<file path="src/rtl/stopwatch_pkg.sv">
// rtl/stopwatch_pkg.sv - shared segment constants and digit-index encoding
package stopwatch_pkg;

  localparam logic [6:0] SEG_OFF = 7'h7F;
  localparam logic [3:0] AN_OFF  = 4'hF;

  // Active-low {g,f,e,d,c,b,a}; entry 0 is rightmost, 10..15 render a dash.
  localparam logic [15:0][6:0] SEG_LUT = {
    7'h3F, 7'h3F, 7'h3F, 7'h3F, 7'h3F, 7'h3F,
    7'h10, 7'h00, 7'h78, 7'h02, 7'h12,
    7'h19, 7'h30, 7'h24, 7'h79, 7'h40
  };

  typedef enum logic [1:0] {
    IDX_MS = 2'd0,
    IDX_S0 = 2'd1,
    IDX_S1 = 2'd2,
    IDX_M0 = 2'd3
  } digit_idx_e;

endpackage

</file>
<file path="src/rtl/bcd_to_seg7.sv">
// rtl/bcd_to_seg7.sv - BCD digit to active-low 7-segment pattern
module bcd_to_seg7
  import stopwatch_pkg::*;
(
  input  logic [3:0] bcd_i,
  output logic [6:0] seg_o
);

  assign seg_o = SEG_LUT[bcd_i];

endmodule

</file>
<file path="src/rtl/stopwatch_display.sv">
// rtl/stopwatch_display.sv - four-digit multiplexed 7-segment scan driver
module stopwatch_display
  import stopwatch_pkg::*;
#(
  parameter int SCAN_DIV = 1000,
  parameter int GUARD    = 2,
  parameter int DIV_W    = 10
) (
  input  logic       clk,
  input  logic       reset,
  input  logic [3:0] min0,
  input  logic [3:0] sec1,
  input  logic [3:0] sec0,
  input  logic [3:0] milSec0,
  input  logic       lz_blank,
  output logic [3:0] an,
  output logic [6:0] seg,
  output logic       dp
);

  logic [DIV_W-1:0] cnt_q, cnt_d;
  logic [1:0]       idx_q, idx_d;
  logic [3:0]       sh_q [4];
  logic [3:0]       sh_d [4];
  logic [3:0]       an_q, an_d;
  logic [6:0]       seg_q, seg_d;
  logic             dp_q, dp_d;

  logic             slot_end;
  logic             in_guard;
  logic             blank;
  logic [6:0]       dec_seg;

  assign slot_end = (cnt_q == DIV_W'(SCAN_DIV - 1));

  generate
    if (GUARD == 0) begin : g_no_guard
      assign in_guard = 1'b0;
    end else begin : g_guard
      assign in_guard = (cnt_q < DIV_W'(GUARD));
    end
  endgenerate

  bcd_to_seg7 u_dec (
    .bcd_i (sh_q[idx_q]),
    .seg_o (dec_seg)
  );

  // lz_blank is deliberately live; only the digit values are frame-coherent.
  assign blank = lz_blank && (idx_q == IDX_M0) && (sh_q[IDX_M0] == 4'd0);

  always_comb begin
    cnt_d = slot_end ? '0 : cnt_q + 1'b1;
    idx_d = slot_end ? idx_q + 2'd1 : idx_q;
    sh_d  = sh_q;
    if (slot_end && (idx_q == IDX_M0)) begin
      sh_d[IDX_MS] = milSec0;
      sh_d[IDX_S0] = sec0;
      sh_d[IDX_S1] = sec1;
      sh_d[IDX_M0] = min0;
    end
    an_d  = in_guard ? AN_OFF : ~(4'b0001 << idx_q);
    seg_d = blank ? SEG_OFF : dec_seg;
    dp_d  = blank ? 1'b1 : ~idx_q[0];
  end

  always_ff @(posedge clk or negedge reset) begin
    if (!reset) begin
      cnt_q <= '0;
      idx_q <= '0;
      for (int i = 0; i < 4; i++) sh_q[i] <= 4'd0;
      an_q  <= AN_OFF;
      seg_q <= SEG_OFF;
      dp_q  <= 1'b1;
    end else begin
      cnt_q <= cnt_d;
      idx_q <= idx_d;
      sh_q  <= sh_d;
      an_q  <= an_d;
      seg_q <= seg_d;
      dp_q  <= dp_d;
    end
  end

  assign an  = an_q;
  assign seg = seg_q;
  assign dp  = dp_q;

endmodule

</file>
<file path="config.mk">
export PLATFORM = ihp-sg13g2
export DESIGN_NAME = stopwatch_display
export DESIGN_NICKNAME = d
export VERILOG_FILES = /design/src/rtl/stopwatch_pkg.sv /design/src/rtl/bcd_to_seg7.sv /design/src/rtl/stopwatch_display.sv
export SDC_FILE = /design/constraint.sdc
export NUM_CORES = 1
export LEC_CHECK = 0
export BUFFER_PORTS_ARGS = -buffer_cell sg13g2_buf_2
export CAP_MARGIN = 30
export CORE_UTILIZATION = 50
export CTS_CLUSTER_SIZE = 7
export DETAILED_ROUTE_END_ITERATION = 7
export GPL_ROUTABILITY_DRIVEN = 0
export PLACE_DENSITY_LB_ADDON = 0.08
export SYNTH_ARGS = -nofsm -noshare
export SYNTH_HDL_FRONTEND = slang
export SYNTH_SLANG_ARGS = --single-unit
</file>
<file path="constraint.sdc">
create_clock -name clk -period 1.55 [get_ports clk]
set_input_delay 0.0775 -clock clk [delete_from_list [all_inputs] [get_ports clk]]
set_output_delay 0.0775 -clock clk [all_outputs]
set_load 0.03 [all_outputs]
</file>
==> impl_metrics.json, run 1 <==
{
  "outcome": "completed",
  "cts.sinks": 40,
  "setup_viol": 0,
  "hp-class": "in2reg",
  "postSynthAreaPerCell_um2": 21.6,
  "port_buffers": 30,
  "coreArea_um2": 6520,
  "crit_buf_inv": 1,
  "dp_hpwl_mm": 3.96,
  "start_util": 0.520,
  "metal3_length_mm": 2.37,
  "syn_to_final_growth_pct": 12.0,
  "synth-seq-cells": 40,
  "post-cts-setup-buffers": 0,
  "postPlaceCellArea_um2": 3670,
  "slew_viol_final": 0,
  "syn_nets": 176,
  "firstDrtPassIters": 4,
  "period_share": 0.871,
  "min_period_ns": 1.35,
  "grt_pass1_wl_mm": 8.30,
  "fanout_violations": 0,
  "worst_slack_ns": 0.200,
  "hold_viol_final": 0,
  "antenna_found_initial": 0,
  "rsz0062_at_grt": "no",
  "htree_num_levels": 3,
  "insertion_delay_ns": 0.23,
  "layout-drive-gt1-share": 0.205,
  "worstPathRequired_ns": 1.66,
  "tightest_slew_ns": 0.266,
  "comb_power_share": 0.017,
  "groute.usage.overall": 0.0553,
  "cpPeakStageDelay_ns": 0.25,
  "powerDensity_nw_per_um2": 478,
  "synth_warnings": 1,
  "worstPathArrival_ns": 1.46,
  "setup_tns_ns": 0,
  "relSlewSlack": 0.894,
  "yosysTopAreaCellShare": 0.578,
  "die_y_um": 117,
  "final_cell_area_um2": 3800,
  "drt_wl_total_mm": 4.99,
  "syn_area_um2": 3390,
  "fin_nets": 226,
  "ir_drop_mv": 4.10,
  "worstSetupStartpointType": "flop",
  "grt_pass1_vias": 1349,
  "drt-metal2-wl_mm": 2.57,
  "syn-instance-count": 157,
  "clk_pin_slew_ns": 0.04,
  "yosys.cell_count.top_type": "dfrbpq_1",
  "yosysTopAreaCell": "dfrbpq_1",
  "leakage_nw": 188,
  "taps": 0,
  "top_layer": "Metal4",
  "wl_per_cell_um": 24.3,
  "power_frac_clock": 0.236,
  "synth_common_cells": "dfrbpq_1 (40), inv_1 (19), mux2_1 (18)",
  "clock_path_buffers": 2,
  "synth-main-ff-cell": "dfrbpq_1",
  "cpMostUsedCell": "and4_1",
  "path_cells": "and4_1, and4_1, nor2b_2, buf_1, mux2_1",
  "p_int_mw": 1.58,
  "cap_viol_max_count": 0,
  "fin_skew_ns": 0.00551,
  "path_class": "reg2reg",
  "viasPerCell": 6.00,
  "cts_buffers": 9,
  "ctsResizeCount": 0,
  "chipWidth_um": 117,
  "end_kind": "flop",
  "cts_tree": "done",
  "grt_start_max_net_pins": 9,
  "clock.fmax_ghz": 0.741,
  "fillerInstances": 349,
  "path_max_fanout": 7,
  "overflow": 0,
  "io_pins": 31,
  "synth.distinct_cells": 27,
  "slowest_stage": "dfrbpq_1",
  "clockRootBuffer": "buf_4",
  "drc": 0,
  "dpl_worst_slack_ns": 0.206,
  "antenna_cells": 0,
  "dr_wl_metal4_um": 47,
  "synth.area.top_cells": "dfrbpq_1 (58%), mux2_1 (9.6%), mux4_1 (4.5%)",
  "num_rows": 21,
  "ys_seq_area_frac": 0.578,
  "drt-initial-drc-count": 57,
  "die_area_um2": 13800,
  "power.switching_mw": 0.233,
  "netSwitchingFraction": 0.128,
  "seqPwrFrac": 0.747,
  "ant_nets": 0,
  "critical_path.top_delay_family": "simple AND/OR/NAND/NOR gates",
  "hold_buffers": 0,
  "vias": 1230
}
[layout by cell type, fill, tap and decap left out, drive strengths merged]
master / count
nand3: 6
nor3: 6
buf: 55
nand2b: 1
and3: 2
a21o: 5
nor4: 2
mux2: 18
a21oi: 6
nand4: 1
inv: 19
nand2: 9
a221oi: 3
xor2: 6
nor2b: 2
dfrbpq: 40
and4: 3
mux4: 4
nor2: 7
or2: 3
or3: 1
o21ai: 3
xnor2: 3
[per-layer routing]
layer | global-route usage | vias to the layer above
Metal3 | 0.0901 | 14
Metal5 | 0 | -
Metal2 | 0.137 | 541
Metal1 | - | 675
Metal4 | 0 | 0
[registers in the layout, summed over array words and instances, names as in the netlist]
name / cells
idx_q: 2
sh_q: 16
cnt_q: 10
dp: 1
an: 4
seg: 7
[layout make-up]
type                    count  area, um2  share of cell area
clock buffers               9        131              0.0344
inverters                  19        103              0.0272
multi-input cells          91       1200               0.316
flip-flops and latches     40       1960               0.516
repair buffers             46        405               0.107
[final timing paths]
| check | from | to | slack (ns) | depth (start not counted) |
|---|---|---|---|---|
| worst max-delay path | cnt_q[5]$_DFF_PN0_ | sh_q[7]$_DFFE_PN0P_ | 0.20 | 5 |
| worst min-delay path | milSec0[2] | sh_q[14]$_DFFE_PN0P_ | 0.04 | 2 |
| worst max register to register | cnt_q[5]$_DFF_PN0_ | sh_q[7]$_DFFE_PN0P_ | 0.20 | 5 |
| worst min register to register | cnt_q[0]$_DFF_PN0_ | cnt_q[0]$_DFF_PN0_ | 0.31 | 1 |
| max in group asynchronous | reset | sh_q[0]$_DFFE_PN0P_ | 0.98 | 3 |
| min in group asynchronous | reset | sh_q[4]$_DFFE_PN0P_ | 0.08 | 1 |
[power groups by stage]
| stage | Combinational [mW] | Clock, mW | Sequential (mW) |
|---|---|---|---|
| 2_1_floorplan | 0.000408 | 0 | 1.37 |
| 3_3_place_gp | 0.0307 | 0 | 1.37 |
| 3_5_place_dp | 0.0320 | 0 | 1.37 |
| 4_1_cts | 0.0321 | 0.437 | 1.36 |
| 5_1_grt | 0.0351 | 0.484 | 1.35 |
| 6_report | 0.0313 | 0.428 | 1.36 |
[per-stage QoR]
stage                     hold WS, ns  std cells  utilization  total power [mW]
after detailed placement        0.267        196        0.563              1.40
after global routing           0.0194        205        0.583              1.87
final                          0.0393        205        0.583              1.82
after global placement          0.265        196        0.563              1.40
after CTS                      0.0323        205        0.583              1.83
after floorplan                 0.175        157            -              1.37
[worst reg2reg max path, stage by stage, from the launching register on]
cell	delay [ns]
dfrbpq_1	0.25
and4_1	0.22
and4_1	0.18
nor2b_2	0.24
buf_1	0.17
mux2_1	0.18
[cell families after synthesis]
group | after synthesis | synth area share
muxes | 22 | 0.141
xor gates and xnor gates | 9 | 0.0385
DFF | 40 | 0.578
AOI/OAI and AO/OA | 17 | 0.0556
buffers and inverters | 26 | 0.0685
and+or+nand+nor | 43 | 0.118
Note: power is estimated with default switching activity, not from simulation.
==> run 2, diff against run 1 <==
Settings changed: CORE_ASPECT_RATIO from default to 1.25, REMOVE_ABC_BUFFERS from default to 1.
==> run 2 against run 1 <==
Effect of this change:
- total power is 0.11% lower
- worst setup slack got worse by 0.015 ns
- count of clock-buffer cells in the layout did not move
- largest cell class unchanged
- final area is 0.38% lower
- first-iteration DRC count rose by 12%
- non-clock buffer count unchanged
- core utilization increased by 1.4 points
==> impl_metrics.json, run 2 (synthesized netlist as in run 1, its figures left out) <==
{
  "most-common-layout-cells": "dfrbpq_1 (40), buf_2 (31), inv_1 (19)",
  "overflow": 0,
  "io_pins": 31,
  "tightest_slew_ns": 0.397,
  "start_util": 0.535,
  "largest_reg_flops": 16,
  "groute.usage.overall": 0.0564,
  "layout-drive-gt1-share": 0.205,
  "powerDensity_nw_per_um2": 479,
  "drt_wl_total_mm": 5.13,
  "ir_drop_mv": 2.59,
  "worstPathRequired_ns": 1.66,
  "holdPathEnd": "sh_q[0]$_DFFE_PN0P_",
  "slew_viol_final": 0,
  "cap_viol_max_count": 0,
  "rrSetupSlack_ns": 0.18,
  "hold_viol_final": 0,
  "antenna_cells": 0,
  "outcome": "completed",
  "end_kind": "flop",
  "min_period_ns": 1.37,
  "chipWidth_um": 109,
  "drc": 0,
  "ctsResizeCount": 0,
  "viasPerCell": 6.14,
  "worstSetupStartpointType": "flop",
  "wl_per_cell_um": 25.0,
  "post-cts-setup-buffers": 0,
  "num_rows": 23,
  "hp-class": "in2reg",
  "relSlewSlack": 0.842,
  "grt_start_max_net_pins": 9,
  "grt_pass1_vias": 1316,
  "insertion_delay_ns": 0.22,
  "setup_tns_ns": 0,
  "die_area_um2": 13800,
  "hold_buffers": 0,
  "hold_depth": 2,
  "r2r_cells": 5,
  "coreArea_um2": 6340,
  "rr_endpoint": "sh_q[5]$_DFFE_PN0P_",
  "fanout_violations": 0,
  "drt-initial-drc-count": 64,
  "leakage_nw": 179,
  "port_buffers": 30,
  "syn_to_final_growth_pct": 11.6,
  "antenna_found_initial": 0,
  "clock_path_buffers": 2,
  "cts.sinks": 40,
  "taps": 0,
  "ant_nets": 0,
  "cts_tree": "done",
  "fin_nets": 226,
  "fin_skew_ns": 0.00463,
  "dp_hpwl_mm": 4.00,
  "clk_pin_slew_ns": 0.04,
  "final_common_cell": "dfrbpq_1",
  "clock.fmax_ghz": 0.733,
  "path_max_fanout": 8,
  "period_share": 0.881,
  "r2r_start": "cnt_q[5]$_DFF_PN0_",
  "worstHoldStart": "min0[0]",
  "rsz0062_at_grt": "no",
  "htree_num_levels": 3,
  "vias": 1259,
  "firstDrtPassIters": 4,
  "setup_viol": 0,
  "largest-register": "sh_q",
  "hold_ws_ns": 0.0434,
  "path_class": "reg2reg",
  "cts_buffers": 9,
  "worstPathArrival_ns": 1.47,
  "die_y_um": 127,
  "clockRootBuffer": "buf_4",
  "grt_pass1_wl_mm": 8.30
}
==> run 2: cell count changes in the layout (fill, tap and decap cells not counted) <==
cell / change
buf_2: +1
buf_8: -1
==> run 2: cell type report <==
type	instances	area (um2)
fill	333	2560
timing repair buffer	46	390
inverter	19	103
sequential	40	1960
clock buffer	9	131
multi-input combinational	91	1200
==> run 2: power breakdown <==
group | switching (mW) | internal (mW)
Combinational | 0.0172 | 0.0144
Clock | 0.213 | 0.212
Sequential | 0 | 1.36
Total | 0.230 | 1.58
==> run 2: critical path: stages, from the launching register on <==
cell	delay (ns)
dfrbpq_1	0.24
and4_1	0.21
and4_1	0.19
nor2b_2	0.22
buf_2	0.20
mux2_1	0.18
==> run 2: through the flow <==
step	total power, mW	util	setup WS, ns	cell area, um2	cells
after floorplan	1.37	-	0.210	3260	150
after global placement	1.40	0.576	0.238	3650	196
after detailed placement	1.40	0.576	0.191	3650	196
after CTS	1.83	0.596	0.174	3780	205
after global routing	1.87	0.596	0.103	3780	205
final	1.81	0.596	0.185	3780	205
==> run 2: worst max-delay path by stage <==
stage | start | slack (ns) | cells after the start | endpoint
after global routing | cnt_q[5]$_DFF_PN0_ | 0.10 | 5 | sh_q[8]$_DFFE_PN0P_
after global placement | cnt_q[5]$_DFF_PN0_ | 0.24 | 5 | sh_q[13]$_DFFE_PN0P_
after floorplan | cnt_q[5]$_DFF_PN0_ | 0.21 | 4 | sh_q[3]$_DFFE_PN0P_
final | cnt_q[5]$_DFF_PN0_ | 0.18 | 5 | sh_q[5]$_DFFE_PN0P_
after CTS | cnt_q[5]$_DFF_PN0_ | 0.17 | 5 | sh_q[5]$_DFFE_PN0P_
after detailed placement | cnt_q[5]$_DFF_PN0_ | 0.19 | 5 | sh_q[5]$_DFFE_PN0P_
==> run 2: routing by layer <==
layer | wire length, um | GRT usage | vias up
Metal1 | - | - | 679
Metal2 | 2640 | 0.145 | 549
Metal3 | 2360 | 0.0889 | 31
Metal4 | 122 | 0 | 0
Metal5 | 0 | 0 | -
==> run 3, diff against run 2 <==
Settings changed: RECOVER_POWER from default to 50, REMOVE_ABC_BUFFERS 1 to default.
==> run 3 against run 2 <==
Effect of this change:
- worst hold slack better by 0.0024 ns
- critical path depth is the same
- first-iteration DRC count is 30% lower
- sequential share of layout area increased by 0.20 points
- non-clock buffer count shrank 1
- worst setup slack improved by 0.099 ns
- total power shrank 0.39%
- clock skew down 0.0013 ns
- sequential power about the same
- clock power decreased by 2%
- largest cell class unchanged
- flip-flop and latch count did not move
- die area did not move
==> impl_metrics.json, run 3 (synthesized netlist as in run 1, its figures left out) <==
{
  "outcome": "completed",
  "total_power_mw": 1.81,
  "groute.usage.overall": 0.0536,
  "taps": 0,
  "die_y_um": 127,
  "crit_start": "cnt_q[5]$_DFF_PN0_",
  "fin_util": 0.594,
  "hold_ws_ns": 0.0458,
  "min_period_ns": 1.27,
  "ir_drop_mv": 5.35,
  "worstPathArrival_ns": 1.37,
  "cts.sinks": 40,
  "antenna_found_initial": 0,
  "insertion_delay_ns": 0.22,
  "firstDrtPassIters": 4,
  "path_max_fanout": 8,
  "drc": 0,
  "hold_buffers": 0,
  "slew_viol_final": 0,
  "grt_pass1_wl_mm": 7.96,
  "hp-class": "in2reg",
  "setup_viol": 0,
  "final_common_cell": "dfrbpq_1",
  "grt_start_max_net_pins": 9,
  "clk_pin_slew_ns": 0.04,
  "port_buffers": 30,
  "clock.fmax_ghz": 0.790,
  "io_pins": 31,
  "worstPathRequired_ns": 1.65,
  "worstSetupEndpoint": "sh_q[9]$_DFFE_PN0P_",
  "cts_tree": "done",
  "cap_viol_max_count": 0,
  "htree_num_levels": 3,
  "worstSetupStartpointType": "flop",
  "fillerInstances": 340,
  "start_util": 0.535,
  "fanout_violations": 0,
  "cts_buffers": 9,
  "largest_reg_flops": 16,
  "rsz0062_at_grt": "no",
  "period_share": 0.817,
  "r2r_start": "cnt_q[5]$_DFF_PN0_",
  "post-cts-setup-buffers": 0,
  "layout-drive-gt1-share": 0.186,
  "ctsResizeCount": 0,
  "hold_viol_final": 0,
  "wl_per_cell_um": 23.5,
  "rrSetupSlack_ns": 0.28,
  "syn_to_final_growth_pct": 11.1,
  "path_class": "reg2reg",
  "clock_path_buffers": 2,
  "chipWidth_um": 109,
  "r2r_cells": 5,
  "viasPerCell": 6.10,
  "tightest_slew_ns": 0.351,
  "drt_wl_total_mm": 4.80,
  "fin_skew_ns": 0.00332,
  "fin_nets": 225,
  "largest-register": "sh_q",
  "rr_endpoint": "sh_q[9]$_DFFE_PN0P_",
  "vias": 1244,
  "die_area_um2": 13800,
  "ant_nets": 0,
  "num_rows": 23,
  "dp_hpwl_mm": 3.86,
  "antenna_cells": 0,
  "relSlewSlack": 0.860,
  "clockRootBuffer": "buf_4",
  "drt-initial-drc-count": 45,
  "coreArea_um2": 6340,
  "overflow": 0,
  "end_kind": "flop",
  "powerDensity_nw_per_um2": 479,
  "most-common-layout-cells": "dfrbpq_1 (40), buf_2 (27), inv_1 (19)",
  "grt_pass1_vias": 1304,
  "leakage_nw": 178,
  "setup_tns_ns": 0
}
[run 3: cell count changes in the layout (fill, tap and decap cells not counted), sizes merged]
cell,delta
buf,-1
[run 3: area by class of cell]
cell class | count | area [um2] | share of cell area
Sequential cell | 40 | 1960 | 0.520
Inverter | 19 | 103 | 0.0274
Timing Repair Buffer | 45 | 376 | 0.0997
Clock buffer | 9 | 131 | 0.0347
Multi-Input combinational cell | 91 | 1200 | 0.318
[run 3: how the worst min path moves through the flow]
stage                     from              endpoint  slack (ns)  depth (start not counted)
detailed placement     sec0[3]  sh_q[11]$_DFFE_PN0P_        0.27                          2
floorplan                reset       an[0]$_DFF_PN1_        0.17                          0
CTS                    sec0[3]  sh_q[11]$_DFFE_PN0P_        0.04                          2
finish                 sec1[1]   sh_q[5]$_DFFE_PN0P_        0.05                          2
global placement    milSec0[1]  sh_q[13]$_DFFE_PN0P_        0.27                          2
global route           sec1[1]   sh_q[5]$_DFFE_PN0P_        0.03                          2
[run 3: where the power goes]
part,switching [mW],internal [mW]
Combinational,0.0170,0.0134
Sequential,0,1.36
Clock,0.207,0.212
Total,0.224,1.58
[run 3: stage by stage]
step	area (um2)	worst slack, ns	instances
after floorplan	3390	0.344	157
after global placement	3650	0.321	195
after detailed placement	3650	0.287	195
after CTS	3780	0.277	204
after global routing	3770	0.198	204
final	3770	0.284	204
[run 3: critical path, cell delays in order (launching register included)]
cell and delay (ns):
dfrbpq_1 0.24, and4_1 0.20, and4_1 0.18, nor2b_2 0.12, buf_1 0.21, mux2_1 0.20
[run 3: metal layers]
| metal | wire [um] | global-route usage |
|---|---|---|
| Metal2 | 2460 | 0.140 |
| Metal3 | 2230 | 0.0832 |
| Metal4 | 120 | 0 |
| Metal5 | 0 | 0 |
